File: src/rtl/nlu_pkg.sv
// Shared types and constants for the nonlinear-unit issue stage.
package nlu_pkg;

    typedef struct packed {
        logic [31:0] a;
        logic        modenl;
        logic        modeAES;
    } nlu_req_t;

    localparam logic NLU_CFG_MASK_LO = 1'b0;
    localparam logic NLU_CFG_MASK_HI = 1'b1;

    localparam logic NLU_MODE_ANF = 1'b0;
    localparam logic NLU_MODE_AES = 1'b1;
    localparam logic NLU_AES_ENC  = 1'b0;
    localparam logic NLU_AES_DEC  = 1'b1;

    typedef enum logic {
        ST_IDLE = 1'b0,
        ST_PEND = 1'b1
    } nlu_commit_state_t;

endpackage

File: src/rtl/nlu_issue_fifo.sv
// Synchronous FIFO of nlu_req_t with registered storage; head is read directly from storage.
module nlu_issue_fifo
    import nlu_pkg::*;
#(
    parameter int DEPTH = 4,
    localparam int AW   = $clog2(DEPTH),
    localparam int CW   = AW + 1
) (
    input  logic          clk,
    input  logic          rst_n,
    input  logic          push,
    input  nlu_req_t      din,
    input  logic          pop,
    output nlu_req_t      dout,
    output logic          full,
    output logic          empty,
    output logic [CW-1:0] count
);

    nlu_req_t        mem_r [DEPTH];
    logic [AW-1:0]   wr_ptr_r;
    logic [AW-1:0]   rd_ptr_r;
    logic [CW-1:0]   count_r;
    logic            push_s;
    logic            pop_s;

    assign full   = (count_r == CW'(DEPTH));
    assign empty  = (count_r == {CW{1'b0}});
    assign count  = count_r;
    assign dout   = mem_r[rd_ptr_r];
    assign push_s = push && !full;
    assign pop_s  = pop && !empty;

    // Storage, wrapping pointers and occupancy count.
    always_ff @(posedge clk or negedge rst_n) begin
        if (!rst_n) begin
            for (int i = 0; i < DEPTH; i++) begin
                mem_r[i] <= '0;
            end
            wr_ptr_r <= {AW{1'b0}};
            rd_ptr_r <= {AW{1'b0}};
            count_r  <= {CW{1'b0}};
        end else begin
            if (push_s) begin
                mem_r[wr_ptr_r] <= din;
                wr_ptr_r        <= wr_ptr_r + AW'(1);
            end
            if (pop_s) begin
                rd_ptr_r <= rd_ptr_r + AW'(1);
            end
            case ({push_s, pop_s})
                2'b10:   count_r <= count_r + CW'(1);
                2'b01:   count_r <= count_r - CW'(1);
                default: count_r <= count_r;
            endcase
        end
    end

endmodule

File: src/rtl/nlu_issue_stage.sv
// Issue stage for the nonlinear unit: request FIFO plus shadow/committed ANF mask.
// Optional performance counters are enabled by defining NLU_ISSUE_PERF_EN.
module nlu_issue_stage
    import nlu_pkg::*;
#(
    parameter int          DEPTH    = 4,
    parameter logic [63:0] MASK_RST = 64'h0
) (
    input  logic        clk,
    input  logic        rst_n,
    input  logic        cfg_we,
    input  logic        cfg_addr,
    input  logic [31:0] cfg_wdata,
    output logic        cfg_busy,
    input  logic        in_valid,
    output logic        in_ready,
    input  logic [31:0] in_a,
    input  logic        in_modenl,
    input  logic        in_modeAES,
    output logic        out_valid,
    input  logic        out_ready,
    output logic [31:0] out_a,
    output logic [63:0] out_m,
    output logic        out_modenl,
    output logic        out_modeAES
`ifdef NLU_ISSUE_PERF_EN
    ,
    output logic [31:0] perf_issued,
    output logic [31:0] perf_stall
`endif
);

    localparam int CW = $clog2(DEPTH) + 1;

    nlu_req_t          din_s;
    nlu_req_t          head_s;
    logic              full_s;
    logic              empty_s;
    logic [CW-1:0]     count_s;
    logic [CW-1:0]     count_nxt_s;
    logic              push_s;
    logic              pop_s;
    logic              hi_wr_s;
    logic              commit_s;
    logic              in_ready_r;
    logic [63:0]       shadow_r;
    logic [63:0]       shadow_nxt_s;
    logic [63:0]       mask_r;
    nlu_commit_state_t state_r;
    nlu_commit_state_t state_nxt_s;

    assign din_s   = '{a: in_a, modenl: in_modenl, modeAES: in_modeAES};
    assign push_s  = in_valid && in_ready_r && !full_s;
    assign pop_s   = out_valid && out_ready;
    assign hi_wr_s = cfg_we && (cfg_addr == NLU_CFG_MASK_HI);

    nlu_issue_fifo #(.DEPTH(DEPTH)) u_fifo (
        .clk   (clk),
        .rst_n (rst_n),
        .push  (push_s),
        .din   (din_s),
        .pop   (pop_s),
        .dout  (head_s),
        .full  (full_s),
        .empty (empty_s),
        .count (count_s)
    );

    assign out_valid   = !empty_s;
    assign out_a       = head_s.a;
    assign out_modenl  = head_s.modenl;
    assign out_modeAES = head_s.modeAES;
    assign out_m       = mask_r;
    assign cfg_busy    = (state_r == ST_PEND);
    assign in_ready    = in_ready_r;

    // Occupancy after this edge, used to register in_ready one cycle ahead.
    always_comb begin
        count_nxt_s = count_s;
        case ({push_s, pop_s})
            2'b10:   count_nxt_s = count_s + CW'(1);
            2'b01:   count_nxt_s = count_s - CW'(1);
            default: count_nxt_s = count_s;
        endcase
    end

    // Shadow value including any config write landing this cycle.
    always_comb begin
        shadow_nxt_s = shadow_r;
        if (cfg_we && (cfg_addr == NLU_CFG_MASK_LO)) begin
            shadow_nxt_s[31:0] = cfg_wdata;
        end else if (hi_wr_s) begin
            shadow_nxt_s[63:32] = cfg_wdata;
        end else begin
            shadow_nxt_s = shadow_r;
        end
    end

    // Commit FSM: a mask only moves to out_m once no accepted entry can still observe the old one.
    always_comb begin
        state_nxt_s = state_r;
        commit_s    = 1'b0;
        case (state_r)
            ST_IDLE: begin
                if (hi_wr_s && empty_s && !push_s) begin
                    commit_s = 1'b1;
                end else if (hi_wr_s) begin
                    state_nxt_s = ST_PEND;
                end else begin
                    state_nxt_s = ST_IDLE;
                end
            end
            ST_PEND: begin
                if (empty_s && !push_s) begin
                    commit_s    = 1'b1;
                    state_nxt_s = ST_IDLE;
                end else begin
                    state_nxt_s = ST_PEND;
                end
            end
            default: begin
                state_nxt_s = ST_IDLE;
            end
        endcase
    end

    // Mask registers, commit state and the registered ready.
    always_ff @(posedge clk or negedge rst_n) begin
        if (!rst_n) begin
            state_r    <= ST_IDLE;
            shadow_r   <= 64'h0;
            mask_r     <= MASK_RST;
            in_ready_r <= 1'b0;
        end else begin
            state_r    <= state_nxt_s;
            shadow_r   <= shadow_nxt_s;
            mask_r     <= commit_s ? shadow_nxt_s : mask_r;
            in_ready_r <= (count_nxt_s != CW'(DEPTH)) && (state_nxt_s != ST_PEND);
        end
    end

`ifdef NLU_ISSUE_PERF_EN
    logic [31:0] perf_issued_r;
    logic [31:0] perf_stall_r;

    // Free-running, wrapping event counters.
    always_ff @(posedge clk or negedge rst_n) begin
        if (!rst_n) begin
            perf_issued_r <= 32'd0;
            perf_stall_r  <= 32'd0;
        end else begin
            perf_issued_r <= perf_issued_r + {31'd0, pop_s};
            perf_stall_r  <= perf_stall_r + {31'd0, (in_valid && !in_ready_r)};
        end
    end

    assign perf_issued = perf_issued_r;
    assign perf_stall  = perf_stall_r;
`endif

endmodule

File: config.mk
export PLATFORM = asap7
export DESIGN_NAME = nlu_issue_stage
export DESIGN_NICKNAME = d
export VERILOG_FILES = /design/src/rtl/nlu_pkg.sv /design/src/rtl/nlu_issue_fifo.sv /design/src/rtl/nlu_issue_stage.sv
export SDC_FILE = /design/constraint.sdc
export NUM_CORES = 1
export LEC_CHECK = 0
export ABC_AREA = 1
export BUFFER_PORTS_ARGS = -buffer_cell BUFx3_ASAP7_75t_R
export CORE_MARGIN = 1.5
export CORE_UTILIZATION = 59
export CORNER = TC
export DETAILED_ROUTE_END_ITERATION = 7
export GPL_TIMING_DRIVEN = 0
export PLACE_DENSITY = 0.9
export REMOVE_ABC_BUFFERS = 1
export SYNTH_ARGS = -nofsm -noshare
export SYNTH_HDL_FRONTEND = slang
export SYNTH_SLANG_ARGS = --single-unit
export TNS_END_PERCENT = 100
File: constraint.sdc
# times in ps, capacitances in fF
create_clock -name clk -period 380 [get_ports clk]
set_input_delay 38 -clock clk [delete_from_list [all_inputs] [get_ports clk]]
set_output_delay 38 -clock clk [all_outputs]
set_load 0.5 [all_outputs]
# == Word level (Yosys, flattened, before mapping) ==
# Index checks and enable logic that the tools add are counted.
# totals
word_cells,72
output_inout_bits,101
reg_bits,273
in_bits,72
# op_classes
n_eq_ne,6
n_bitwise,5
add_sub_neg,4
reduce_logical,17
order_cmp,3
mux,18
# ops
operator,n
136-bit bitwise mux,1
34-bit 2-to-1 mux,3
32-bit 2-to-1 mux,3
34-bit binary-select mux with 2-bit select,1
34-bit demux with 2-bit select,1
1-bit logical AND,12
3-bit case mux with 2 select lines,2
"3-bit >= comparator, second input constant",2
2-bit NOT with 3-bit output,2
1-bit 2-to-1 mux,5
"2-bit by 1-bit adder with 2-bit output, second input constant",2
"2-bit by 1-bit equality test with 1-bit output, second input constant",2
"2-bit equality test, second input constant",2
1-bit case mux with 2 select lines,2
"3-bit by 1-bit adder with 3-bit output, second input constant",1
"3-bit equality test, second input constant",1
1-bit zero test,3
3-bit zero test,1
"3-bit by 1-bit less-than comparator with 1-bit output, second input constant",1
"3-bit inequality test, second input constant",1
1-bit NOT,3
"3-bit by 1-bit subtractor with 3-bit output, second input constant",1
2-bit nonzero test,1

# == Longest topological paths before layout ==
# Gate-level depths: netlist of run 1.
# depth
word_depth,9
mapped_depth,8
mapped_depth_nobuf,7

# == Cells and area by module ==
# A second synthesis of run 1 with hierarchy kept.
# unflattened
hier_cells,1417
hier_area_um2,202.924
# modules_own_cells
module,area_per_inst_um2,cells_per_inst,instances
nlu_issue_fifo,112.528,807,1
nlu_issue_stage,90.396,610,1

# == Worst setup path after synthesis of run 1 ==
# No wires, ideal clock.
# synth_timing
path_type,register -> register
start,reg u_fifo.count_r[0] (netlist: u_fifo.count[0])
end,reg u_fifo.mem_r[100] (netlist name)
slack_ps,103.1
stages_incl_launch_ff,8
setup_time_ps,18.7
t_arrival_ps,258.1
path_cell_list,DFFASRHQNx1 AND2x4 AOI21x1 AND3x1 BUFx6f BUFx12f BUFx12f AO21x2
# synth_between
elab_chain_len,4
# synth_lines
item,line,source
from (decl),nlu_issue_fifo.sv:23,logic [CW-1:0] count_r;
from (signal assigned),nlu_issue_fifo.sv:42,count_r <= {CW{1'b0}};
from (signal assigned),nlu_issue_fifo.sv:52,2'b10: count_r <= count_r + CW'(1);
from (signal assigned),nlu_issue_fifo.sv:53,2'b01: count_r <= count_r - CW'(1);
3-bit equality test *,nlu_issue_fifo.sv:27,assign full = (count_r == CW'(DEPTH));
1-bit zero test *,"nlu_issue_fifo.sv:31, nlu_issue_stage.sv:53",
1-bit logical AND,nlu_issue_stage.sv:53,assign push_s = in_valid && in_ready_r && !full_s;
1-bit logical AND *,nlu_issue_fifo.sv:31,assign push_s = push && !full;
"to (signal, indexed assignment)",nlu_issue_fifo.sv:45,mem_r[wr_ptr_r] <= din;
to (decl),nlu_issue_fifo.sv:20,nlu_req_t mem_r [DEPTH];
# Mark *: on every way between the ends. The rest lies on a longest branch, timed or not.
# A chain may end at the register's enable or synchronous reset.

# == Worst setup path after layout of run 1 ==
# layout_timing
start,reg u_fifo.count_r[1] (netlist: u_fifo.count[1])
end,reg mask_r[52] (netlist: out_m[52])
# layout_between
elab_chain_len,7
word_cells_on_any_way,11
classes_between,eq/ne (1); mux (3); reduce/logical (7)
# layout_lines
item,line,source
3-bit equality test,nlu_issue_fifo.sv:27,
1-bit zero test,nlu_issue_stage.sv:53,
1-bit logical AND,nlu_issue_stage.sv:53,
1-bit zero test,"nlu_issue_stage.sv:105, nlu_issue_stage.sv:114",
1-bit logical AND (on tied branches),"nlu_issue_stage.sv:114, nlu_issue_stage.sv:105",
1-bit 2-to-1 mux (on tied branches),"nlu_issue_stage.sv:114, nlu_issue_stage.sv:105",
1-bit case mux with 2 select lines *,nlu_issue_stage.sv:103,case (state_r)
to (signal assigned),nlu_issue_stage.sv:137,mask_r <= commit_s ? shadow_nxt_s : mask_r;
to (decl),nlu_issue_stage.sv:48,logic [63:0] mask_r;
# Marks and branches as above.

==> results of run 1 <==
registers in the layout, summed over array words and instances (netlist names):
signal and flops:
shadow_r 64, u_fifo.mem_r 136, cfg_busy 1, u_fifo.wr_ptr_r 2, in_ready 1, out_m 64
u_fifo.count 3, u_fifo.rd_ptr_r 2
worst register-to-register path: stages (launching register included):
cell and delay (ps):
DFFASRHQNx1_ASAP7_75t_R 78, AND2x4_ASAP7_75t_R 34, NAND2x2_ASAP7_75t_R 15, NOR2x1_ASAP7_75t_R 19, OA21x2_ASAP7_75t_R 27, BUFx16f_ASAP7_75t_R 26, BUFx16f_ASAP7_75t_R 40, BUFx16f_ASAP7_75t_R 39
BUFx16f_ASAP7_75t_R 31, NOR2x1_ASAP7_75t_R 24, AO21x1_ASAP7_75t_R 18
kinds of logic (layout without fill, tap and decap cells):
family / count (synthesis) / count (layout)
AOI/OAI and AO/OA: 411 / 412
and+or+nand+nor: 326 / 326
DFF: 273 / 273
buffers and inverters: 159 / 528
xor gates and xnor gates: 8 / 8
other: 1 / 273
metal layers:
layer / up-vias / global-route usage [%] / share of wire (%)
M5: 0 / 1.94 / 2.9
M2: 7176 / 24.0 / 31
M3: 1089 / 23.4 / 52
M6: 0 / 0 / 0
M1: 4784 / - / -
M4: 141 / 3.97 / 14
M7: - / 0 / 0
stage by stage:
step / TNS (ps) / instance area, um^2
2_1_floorplan: -27895 / 186
3_3_place_gp: -53156 / 205
3_5_place_dp: -3757 / 213
4_1_cts: 0 / 233
5_1_grt: -1.92 / 236
6_report: 0 / 236
final timing paths:
check,from,endpoint,slack (ps),cells after the start
min in group asynchronous,rst_n,u_fifo.mem_r[49],14,5
min reg2reg,shadow_r[22],shadow_r[22],68,2
min,cfg_wdata[26],shadow_r[58],5,4
max reg2reg,u_fifo.count[1],out_m[52],8,10
max,u_fifo.count[1],out_m[52],8,10
max in group asynchronous,rst_n,shadow_r[49],218,6
final cells by class:
type                       instances  area share [%]
sequential                       273            43.9
clock inverter                     3          0.0988
clock buffer                      52            3.41
multi-input combinational        746            28.7
timing repair buffer             396            15.8
tap                              128            1.58
inverter                          77            1.49
tie                              273            5.06
cells in the mapped netlist:
cell | number | area [um^2]
AO21x1_ASAP7_75t_R | 309 | 27.0
DFFASRHQNx1_ASAP7_75t_R | 273 | 103
NOR2x1_ASAP7_75t_R | 245 | 21.4
INVx1_ASAP7_75t_R | 75 | 3.28
NAND2x1_ASAP7_75t_R | 71 | 6.21
AO21x2_ASAP7_75t_R | 60 | 6.12
BUFx2_ASAP7_75t_R | 41 | 2.99
OA21x2_ASAP7_75t_R | 33 | 3.37
BUFx6f_ASAP7_75t_R | 16 | 2.33
BUFx3_ASAP7_75t_R | 14 | 1.22
BUFx12f_ASAP7_75t_R | 10 | 2.62
XOR2x2_ASAP7_75t_R | 6 | 0.962
OAI21x1_ASAP7_75t_R | 5 | 0.583
AND3x1_ASAP7_75t_R | 4 | 0.350
AOI21x1_ASAP7_75t_R | 3 | 0.350
NAND2x2_ASAP7_75t_R | 2 | 0.292
XNOR2x2_ASAP7_75t_R | 2 | 0.321
AND2x2_ASAP7_75t_R | 1 | 0.0875
AND2x4_ASAP7_75t_R | 1 | 0.146
BUFx4f_ASAP7_75t_R | 1 | 0.117
INVx2_ASAP7_75t_R | 1 | 0.0583
INVx3_ASAP7_75t_R | 1 | 0.0729
NAND3x1_ASAP7_75t_R | 1 | 0.160
OA22x2_ASAP7_75t_R | 1 | 0.146
OR3x1_ASAP7_75t_R | 1 | 0.0875
TIEHIx1_ASAP7_75t_R | 1 | 0.0437
power by group through the flow:
| stage | combinational [mW] | sequential (mW) | clock, mW |
|---|---|---|---|
| finish | 1.93 | 1.62 | 0.694 |
| CTS | 1.92 | 1.61 | 0.694 |
| global route | 2.02 | 1.64 | 0.723 |
| detailed placement | 1.85 | 1.64 | 0 |
| global placement | 1.72 | 1.68 | 0 |
| floorplan | 1.26 | 1.63 | 0 |
timing repair:
item / 4_1_cts / 5_1_grt
hold buffers: 141 / 33
endpoints found under the setup margin: 59 / 23
gates cloned: 2 / 0
setup buffers: 5 / 4
endpoints found under the hold margin: 351 / 69
==> flow_summary.toml, run 1 <==
[pwr]
cellInternalPower_mw = 2.86
total_leakage_power_nw = 160
power.net_switching_mw = 1.38
switching_share_pct = 32.6
combinationalPowerShare_pct = 45.5
pwr_density_cell_nw_per_um2 = 18000
clock_power_share_pct = 16.4
seq_power_share_pct = 38.1
power.ir.vdd_worst_v = 0.00456
overall_power_after_layout_mw = 4.25

[detailed_routing]
number_of_nets_still_failing_antenna_checks_after_routing = 0
detail_route.wl_per_cell_um = 2.09
first_pass_iteration_count_of_the_detailed_router = 4
vias_per_cell = 6.77
detailroute.wirelength.m4_um = 589
drcViolationCount = 0
drt-m2-wl_um = 1260
detailroute.via_count = 13200
wl_m3_um = 2100
wirelength_um = 4070
drt-initial-drc-count = 384

[layout]
regArea_um2 = 103
layout_filler_cell_count = 1219
final_layout_size_suffix_gt1_share_pct = 31.0
layout_commonest_cell = "AO21x1_ASAP7_75t_R"
nNetsFinal = 1873
syn2layout_area_growth_pct = 28.3
multi_input_comb_area_um2 = 67.8
fin_cells = 1948
layout.cells.most_common_list = "AO21x1_ASAP7_75t_R (309), DFFASRHQNx1_ASAP7_75t_R (273), TIEHIx1_ASAP7_75t_R (273)"
layout.core_utilization_pct = 77.6
antenna-diode-count = 0

[die]
core-area_um2 = 304
fp.dieArea_um2 = 427
std_cell_rows = 64
die_w_um = 20.7
io_pins = 173
initial_core_util_pct = 60.4
die_outline_height_um = 20.7

[critical_path]
critical_path_buffers_and_inverters = 4
crit_path_end_kind = "register"
crit_type = "register to register"
cpMaxStageDelayCell = "DFFASRHQNx1_ASAP7_75t_R"
cp_slowest_stage_delay_ps = 78
cpLargestDelayFamily = "buffers and inverters"
crit_fanout = 29
crit_required_ps = 451
critical_path_arrival_ps = 444
startpoint_type = "register"
series_of_cell_instances_along_the_critical_path = "AND2x4, NAND2x2, NOR2x1, OA21x2, BUFx16f, BUFx16f, BUFx16f, BUFx16f, NOR2x1, AO21x1"
cpMostUsedCell = "BUFx16f_ASAP7_75t_R"

[timing]
relSlewSlack_pct = 32.0
timing.final.crit_share_pct = 98.0
tightestPinTransition_ps = 217
max_freq_ghz = 2.69
period_needed_ps = 372
finalHoldViolations = 0
fin_worst_hold_slack_ps = 5.26
final.setup_skew_ps = 6.65
layout_setup_ws_ps = 7.76
timing.final.max_slew_violations = 0
report.final.setup_viol = 0

[place]
placed_cells = 1708
gp_routability_congestion = 0.556
dpl.hpwl_um = 2520
io_buffers = 172
detailedPlace.worstSlack_ps = -119

[clocking]
cts_max_level = 2
clockBufferDepth = 3
clockRootBuffer = "BUFx4_ASAP7_75t_R"
clkLatencyLatePin_ps = 92
worst_setup_hold_path_clk_slew_ps = 16
cts-buffers-inserted = 34
tritoncts_num_sinks = 273
tritoncts = "done"

[synth]
synth_compound_area_share_pct = 20.4
syn-cell-area_um2 = 184
post_synth.cell_area_avg_um2 = 0.156
synthesis.instances = 1178
simple_gate_share_of_the_synthesized_area_pct = 15.6
area_share_of_fa_ha_maj_cells_after_synthesis_pct = 0
synth-xor-area-share_pct = 0.698
netlist-cell-type-count = 26
main_combinational_cell_family_by_area_after_synthesis = "compound AO/OA/AOI/OAI gates"
register_area_share_after_synthesis_pct = 56.3
yosys_warnings = 1
yosys_register_bits = 273

[global_routing]
vias_in_the_first_global_route = 12400
overall_routing_resource_usage_pct = 10.9
grt_first_pass_wirelength_um = 6240
globalRoute.totalOverflow = 0
maximum_number_of_pins_on_one_net_before_global_route_repair = 103

[status]
outcome = "finished, final reports clean"

[flow_run]
maxCapViolations = 0

[worst_hold_path]
min_path_type = "primary input to register"
No activity file was read; power rests on OpenSTA's default activity.
==> inputs of run 2 (changes only) <==
Settings changed: CORE_MARGIN 1.5 to 1.
==> run 2 against run 1 <==
  * Routed wire length shrank 5.3%
  * Critical path depth shrank 3
  * Largest power group unchanged
  * Largest cell class unchanged
  * Critical endpoint is now out_a[8]
  * Critical path type is now register to output port
  * Clock-buffer cell count rose by 1
  * Cell count fell by 0.87%
==> flow_summary.toml, run 2 (same netlist as run 1, synthesis figures left out) <==
[worst_hold_path]
min_path_type = "primary input to register"

[timing]
tightestPinTransition_ps = 228
fin_worst_hold_slack_ps = 4.82
report.final.setup_viol = 0
max_freq_ghz = 2.69
relSlewSlack_pct = 28.8
period_needed_ps = 371
final.setup_skew_ps = 7.41
timing.final.max_slew_violations = 0
timing.final.crit_share_pct = 97.7
finalHoldViolations = 0

[critical_path]
startpoint_type = "register"
cpMostUsedCell = "AO21x1_ASAP7_75t_R"
cp_slowest_stage_delay_ps = 64
critical_path_arrival_ps = 333
crit_path_end_kind = "output port"
setup.reg_to_reg.worst_slack_ps = 12
crit_type = "register to output port"
crit_fanout = 36
cpMaxStageDelayCell = "DFFASRHQNx1_ASAP7_75t_R"
cpLargestDelayFamily = "buffers and inverters"
critical_path_buffers_and_inverters = 4
crit_required_ps = 342
series_of_cell_instances_along_the_critical_path = "BUFx6f, CKINVDCx10, BUFx16f, AO21x1, AO21x1, NAND2x1, BUFx3"

[clocking]
tritoncts_num_sinks = 273
clkLatencyLatePin_ps = 93
cts_max_level = 2
cts-buffers-inserted = 34
tritoncts = "done"
clockBufferDepth = 3
clockRootBuffer = "BUFx4_ASAP7_75t_R"
worst_setup_hold_path_clk_slew_ps = 15

[detailed_routing]
wirelength_um = 3850
vias_per_cell = 6.74
detail_route.wl_per_cell_um = 1.99
drcViolationCount = 0
detailroute.via_count = 13000
number_of_nets_still_failing_antenna_checks_after_routing = 0
first_pass_iteration_count_of_the_detailed_router = 4
drt-initial-drc-count = 371

[layout]
layout_commonest_cell = "AO21x1_ASAP7_75t_R"
nNetsFinal = 1855
layout_filler_cell_count = 1238
syn2layout_area_growth_pct = 27.5
final_layout_size_suffix_gt1_share_pct = 30.2
multi_input_comb_area_um2 = 67.7
regArea_um2 = 103
layout.cells.most_common_list = "AO21x1_ASAP7_75t_R (309), DFFASRHQNx1_ASAP7_75t_R (273), TIEHIx1_ASAP7_75t_R (273)"
layout.core_utilization_pct = 75.9
largest_reg_by_ff_count = "u_fifo.mem_r"
largest_register_ff_count = 136
antenna-diode-count = 0

[global_routing]
grt_first_pass_wirelength_um = 6040
overall_routing_resource_usage_pct = 11.8
globalRoute.totalOverflow = 0
vias_in_the_first_global_route = 12200
maximum_number_of_pins_on_one_net_before_global_route_repair = 105

[die]
io_pins = 173
initial_core_util_pct = 59.5
core-area_um2 = 309
fp.dieArea_um2 = 386
die_outline_height_um = 19.7
std_cell_rows = 65
die_w_um = 19.7

[pwr]
pwr_density_cell_nw_per_um2 = 17900
overall_power_after_layout_mw = 4.19
total_leakage_power_nw = 158
power.ir.vdd_worst_v = 0.00475

[status]
outcome = "finished, final reports clean"

[place]
io_buffers = 172
dpl.hpwl_um = 2310
gp_routability_congestion = 0.551

[flow_run]
maxCapViolations = 0
run 2: changes by cell type in the layout (fill, tap and decap cells not counted), sizes merged:
cell     change
OA21         -1
BUF         -16
CKINVDC      +1
INV          -3
run 2: routing by layer:
| metal | wire (um) | GRT usage, % | vias to the layer above |
|---|---|---|---|
| M7 | 0 | 0 | - |
| M6 | 0 | 0 | 0 |
| M5 | 114 | 2.58 | 0 |
| M4 | 580 | 3.98 | 129 |
| M3 | 1990 | 25.0 | 1125 |
| M2 | 1160 | 26.3 | 7007 |
| M1 | - | - | 4745 |
run 2: area by class of cell:
class	count	share of cell area [%]
sequential	273	44.1
multi-input combinational	745	28.9
timing repair buffer	379	15.4
tie	273	5.09
clock buffer	53	3.29
tap	130	1.62
inverter	77	1.60
clock inverter	1	0.0311
run 2: timing repair:
| action | 4_1_cts | 5_1_grt |
|---|---|---|
| hold endpoints to repair | 354 | 35 |
| setup buffers | 5 | 2 |
| endpoints found under the setup margin | 34 | 25 |
| gates cloned | 0 | 0 |
| hold buffers | 142 | 20 |
run 2: worst paths after layout:
check	start	to	cells past startpoint
setup / recovery	u_fifo.rd_ptr_r[1]	out_a[8]	7
hold reg to reg	shadow_r[11]	shadow_r[11]	2
setup reg to reg	u_fifo.count[0]	u_fifo.mem_r[124]	8
hold / removal	in_a[15]	u_fifo.mem_r[85]	4
min in group asynchronous	rst_n	u_fifo.mem_r[114]	5
max in group asynchronous	rst_n	shadow_r[63]	5
run 2: tightest hold or removal path, cell delays in order:
cell and delay, ps:
BUFx2_ASAP7_75t_R 15, BUFx3_ASAP7_75t_R 16, BUFx2_ASAP7_75t_R 20, AO21x1_ASAP7_75t_R 21
run 2: power by group:
| part | internal, mW | switching, mW | total (mW) |
|---|---|---|---|
| logic | 1.10 | 0.808 | 1.91 |
| clock network | 0.376 | 0.291 | 0.667 |
| registers | 1.35 | 0.272 | 1.62 |
run 2: through the flow:
step	std cells	instance area [um^2]	TNS, ps	worst slack (ps)
after CTS	1907	232	0	2.42
after global placement	1670	205	-52440	-444
final	1931	234	0	8.63
after global routing	1931	234	-0.733	-0.733
after detailed placement	1706	213	-6511	-167
after floorplan	1368	186	-27895	-220
==> inputs of run 3 (changes only) <==
Settings changed: ABC_AREA 1 to not set, CORE_UTILIZATION 59 to 55, PLACE_DENSITY 0.9 to 0.85.
==> run 3 against run 2 <==
  * Combinational power increased by 12%
  * First-iteration DRC count increased by 11%
  * Via count increased by 17%
  * Clock skew decreased by 1.1 ps
  * Non-clock buffer count increased by 20
  * Synthesized area increased by 6.6%
  * Fmax decreased by 2.1%
  * Flip-flop and latch count unchanged
  * Utilization decreased by 4.9 points
  * Cell area increased by 6.3%
  * Critical path depth decreased by 3
==> flow_summary.toml, run 3 <==
[critical_path]
critical_path_buffers_and_inverters = 0
critical_path_arrival_ps = 451
r2r-start = "u_fifo.count[0]"
crit_type = "register to register"
crit_required_ps = 452
series_of_cell_instances_along_the_critical_path = "NAND2x1, OA211x2, AND2x2, AO21x1"
cp_slowest_stage_delay_ps = 93
startpoint_type = "register"
cpMaxStageDelayCell = "AND2x2_ASAP7_75t_R"
crit_path_end_kind = "register"
cpLargestDelayFamily = "compound AO/OA/AOI/OAI gates"
crit_fanout = 34
timing.critical_path.from = "u_fifo.count[0]"

[clocking]
clkLatencyLatePin_ps = 93
cts-buffers-inserted = 35
worst_setup_hold_path_clk_slew_ps = 15
clockBufferDepth = 3
cts_max_level = 2
tritoncts_num_sinks = 273
tritoncts = "done"
clockRootBuffer = "BUFx4_ASAP7_75t_R"

[layout]
largest_reg_by_ff_count = "u_fifo.mem_r"
fin_cells = 2097
fin_area_um2 = 249
layout_filler_cell_count = 1541
layout.cells.most_common_list = "DFFASRHQNx1_ASAP7_75t_R (273), TIEHIx1_ASAP7_75t_R (273), AO21x1_ASAP7_75t_R (210)"
antenna-diode-count = 0
largest_register_ff_count = 136
nNetsFinal = 2007
final_layout_size_suffix_gt1_share_pct = 31.6
syn2layout_area_growth_pct = 27.1
layout.core_utilization_pct = 71.0

[status]
outcome = "finished, final reports clean"

[timing]
fin_setup_tns_ps = 0
rsz0062_at_grt = "yes"
relSlewSlack_pct = 25.5
timing.final.max_slew_violations = 0
period_needed_ps = 379
tightestPinTransition_ps = 239
report.final.setup_viol = 0
timing.final.crit_share_pct = 99.8
final.setup_skew_ps = 6.29
max_freq_ghz = 2.64
finalHoldViolations = 0

[die]
die_w_um = 20.9
std_cell_rows = 69
core-area_um2 = 351
fp.dieArea_um2 = 436
initial_core_util_pct = 55.8
die_outline_height_um = 20.9
io_pins = 173

[synth]
synth_area_leaders = "DFFASRHQNx1_ASAP7_75t_R (53%), AO21x1_ASAP7_75t_R (9.4%), AOI21x1_ASAP7_75t_R (8.1%), OA21x2_ASAP7_75t_R (5.1%), NAND2x1_ASAP7_75t_R (4.6%)"
netlist-cell-type-count = 28
register_area_share_after_synthesis_pct = 52.8
yosysTopAreaCell = "DFFASRHQNx1_ASAP7_75t_R"
ys.flop_type = "DFFASRHQNx1_ASAP7_75t_R"
synth.top_cells.by_count = "DFFASRHQNx1_ASAP7_75t_R (273), AO21x1_ASAP7_75t_R (210), INVx1_ASAP7_75t_R (205), AOI21x1_ASAP7_75t_R (137), NAND2x1_ASAP7_75t_R (103)"
synth_top_area_share_pct = 52.8
yosys_register_bits = 273
synthArstFlopShare_pct = 100
yosys_warnings = 1
cell_with_the_most_instances_after_synthesis = "DFFASRHQNx1_ASAP7_75t_R"
syn-cell-area_um2 = 196
post_synth.cell_area_avg_um2 = 0.147
synthesis.instances = 1334

[global_routing]
maximum_number_of_pins_on_one_net_before_global_route_repair = 102
vias_in_the_first_global_route = 13900
grt_first_pass_wirelength_um = 7020
overall_routing_resource_usage_pct = 12.2
globalRoute.totalOverflow = 0

[detailed_routing]
detail_route.wl_per_cell_um = 2.16
vias_per_cell = 7.25
drcViolationCount = 0
drt-m2-wl_um = 1380
detailroute.via_count = 15200
wl_m3_um = 2360
drt-initial-drc-count = 413
first_pass_iteration_count_of_the_detailed_router = 4
detailroute.wirelength.m4_um = 666
number_of_nets_still_failing_antenna_checks_after_routing = 0
wirelength_um = 4540

[pwr]
overall_power_after_layout_mw = 4.46
total_leakage_power_nw = 167
power.ir.vdd_worst_v = 0.00505
pwr_density_cell_nw_per_um2 = 17900

[flow_run]
maxCapViolations = 0

[place]
post_placement_cell_area_um2 = 225
dpl.hpwl_um = 2650
placed_cells = 1840
gp_routability_congestion = 0.549
io_buffers = 172

[worst_hold_path]
hold_path_startpoint = "in_modenl"
min_path_type = "primary input to register"
## run 3: cell types whose count changed after synthesis, sizes merged, moves of 35 or more
cell,change
OA211,+39
NOR2,-208
AO32,+63
AOI21,+134
OA21,+65
OR3,+35
INV,+130
AO21,-159
## run 3: repair_timing
item | 4_1_cts | 5_1_grt
setup endpoints to repair | 100 | 60
hold buffers | 148 | 35
hold endpoints to repair | 329 | 76
setup buffers | 11 | 6
gates cloned | 0 | 2
pin swaps | 0 | 1
## run 3: cell families (layout without fill, tap and decap cells)
kind of cell	after synthesis	after routing	share of synthesized area (%)
xor+xnor	3	3	0.245
compound gates	552	552	29.0
other cells	1	273	0.0223
simple gates	190	191	8.56
flops	273	273	52.8
buf+inv	315	667	9.35
## run 3: where the power goes
| group | internal, mW | leakage (nW) | switching [mW] |
|---|---|---|---|
| Clock | 0.437 | 11.9 | 0.303 |
| Sequential | 1.33 | 48.7 | 0.263 |
| Combinational | 1.12 | 107 | 1.00 |
## run 3: worst paths after layout
kind	cells past startpoint	slack, ps	endpoint
min in group asynchronous	5	15	out_m[24]
setup reg to reg	4	0.6	u_fifo.mem_r[89]
hold / removal	4	6	u_fifo.mem_r[1]
hold reg to reg	1	58	out_m[39]
setup / recovery	4	0.6	u_fifo.mem_r[89]
max in group asynchronous	5	275	out_m[59]
## run 3: cell type report
type                       count  area [um^2]  area share (%)
sequential                   273          103            41.5
multi-input combinational    746         74.5            29.9
timing repair buffer         399         37.1            14.9
tie                          273         11.9            4.79
inverter                     207         9.14            3.67
clock buffer                  60         8.92            3.58
tap                          138         4.02            1.61
clock inverter                 1       0.0875          0.0351
## run 3: through the flow
step / hold slack (ps) / worst slack (ps)
floorplan: 16.8 / -307
global placement: 57.4 / -561
detailed placement: 57.9 / -181
CTS: 0.0784 / 1.95
global route: -0.583 / -3.12
finish: 5.56 / 0.633
## run 3: layer usage
layer  share of wire, %  GRT usage, %  up-vias
M6                0.044             0        0
M2                   30          27.5     8310
M3                   52          26.3     1326
M5                  2.8          2.34        2
M1                    -             -     5407
M4                   15          3.48      156
M7                    0             0        -
## run 3: worst reg2reg max path, stage delays in order (launching register included)
cell and delay [ps]:
DFFASRHQNx1_ASAP7_75t_R 89, NAND2x1_ASAP7_75t_R 31, OA211x2_ASAP7_75t_R 89, AND2x2_ASAP7_75t_R 101, AO21x1_ASAP7_75t_R 49
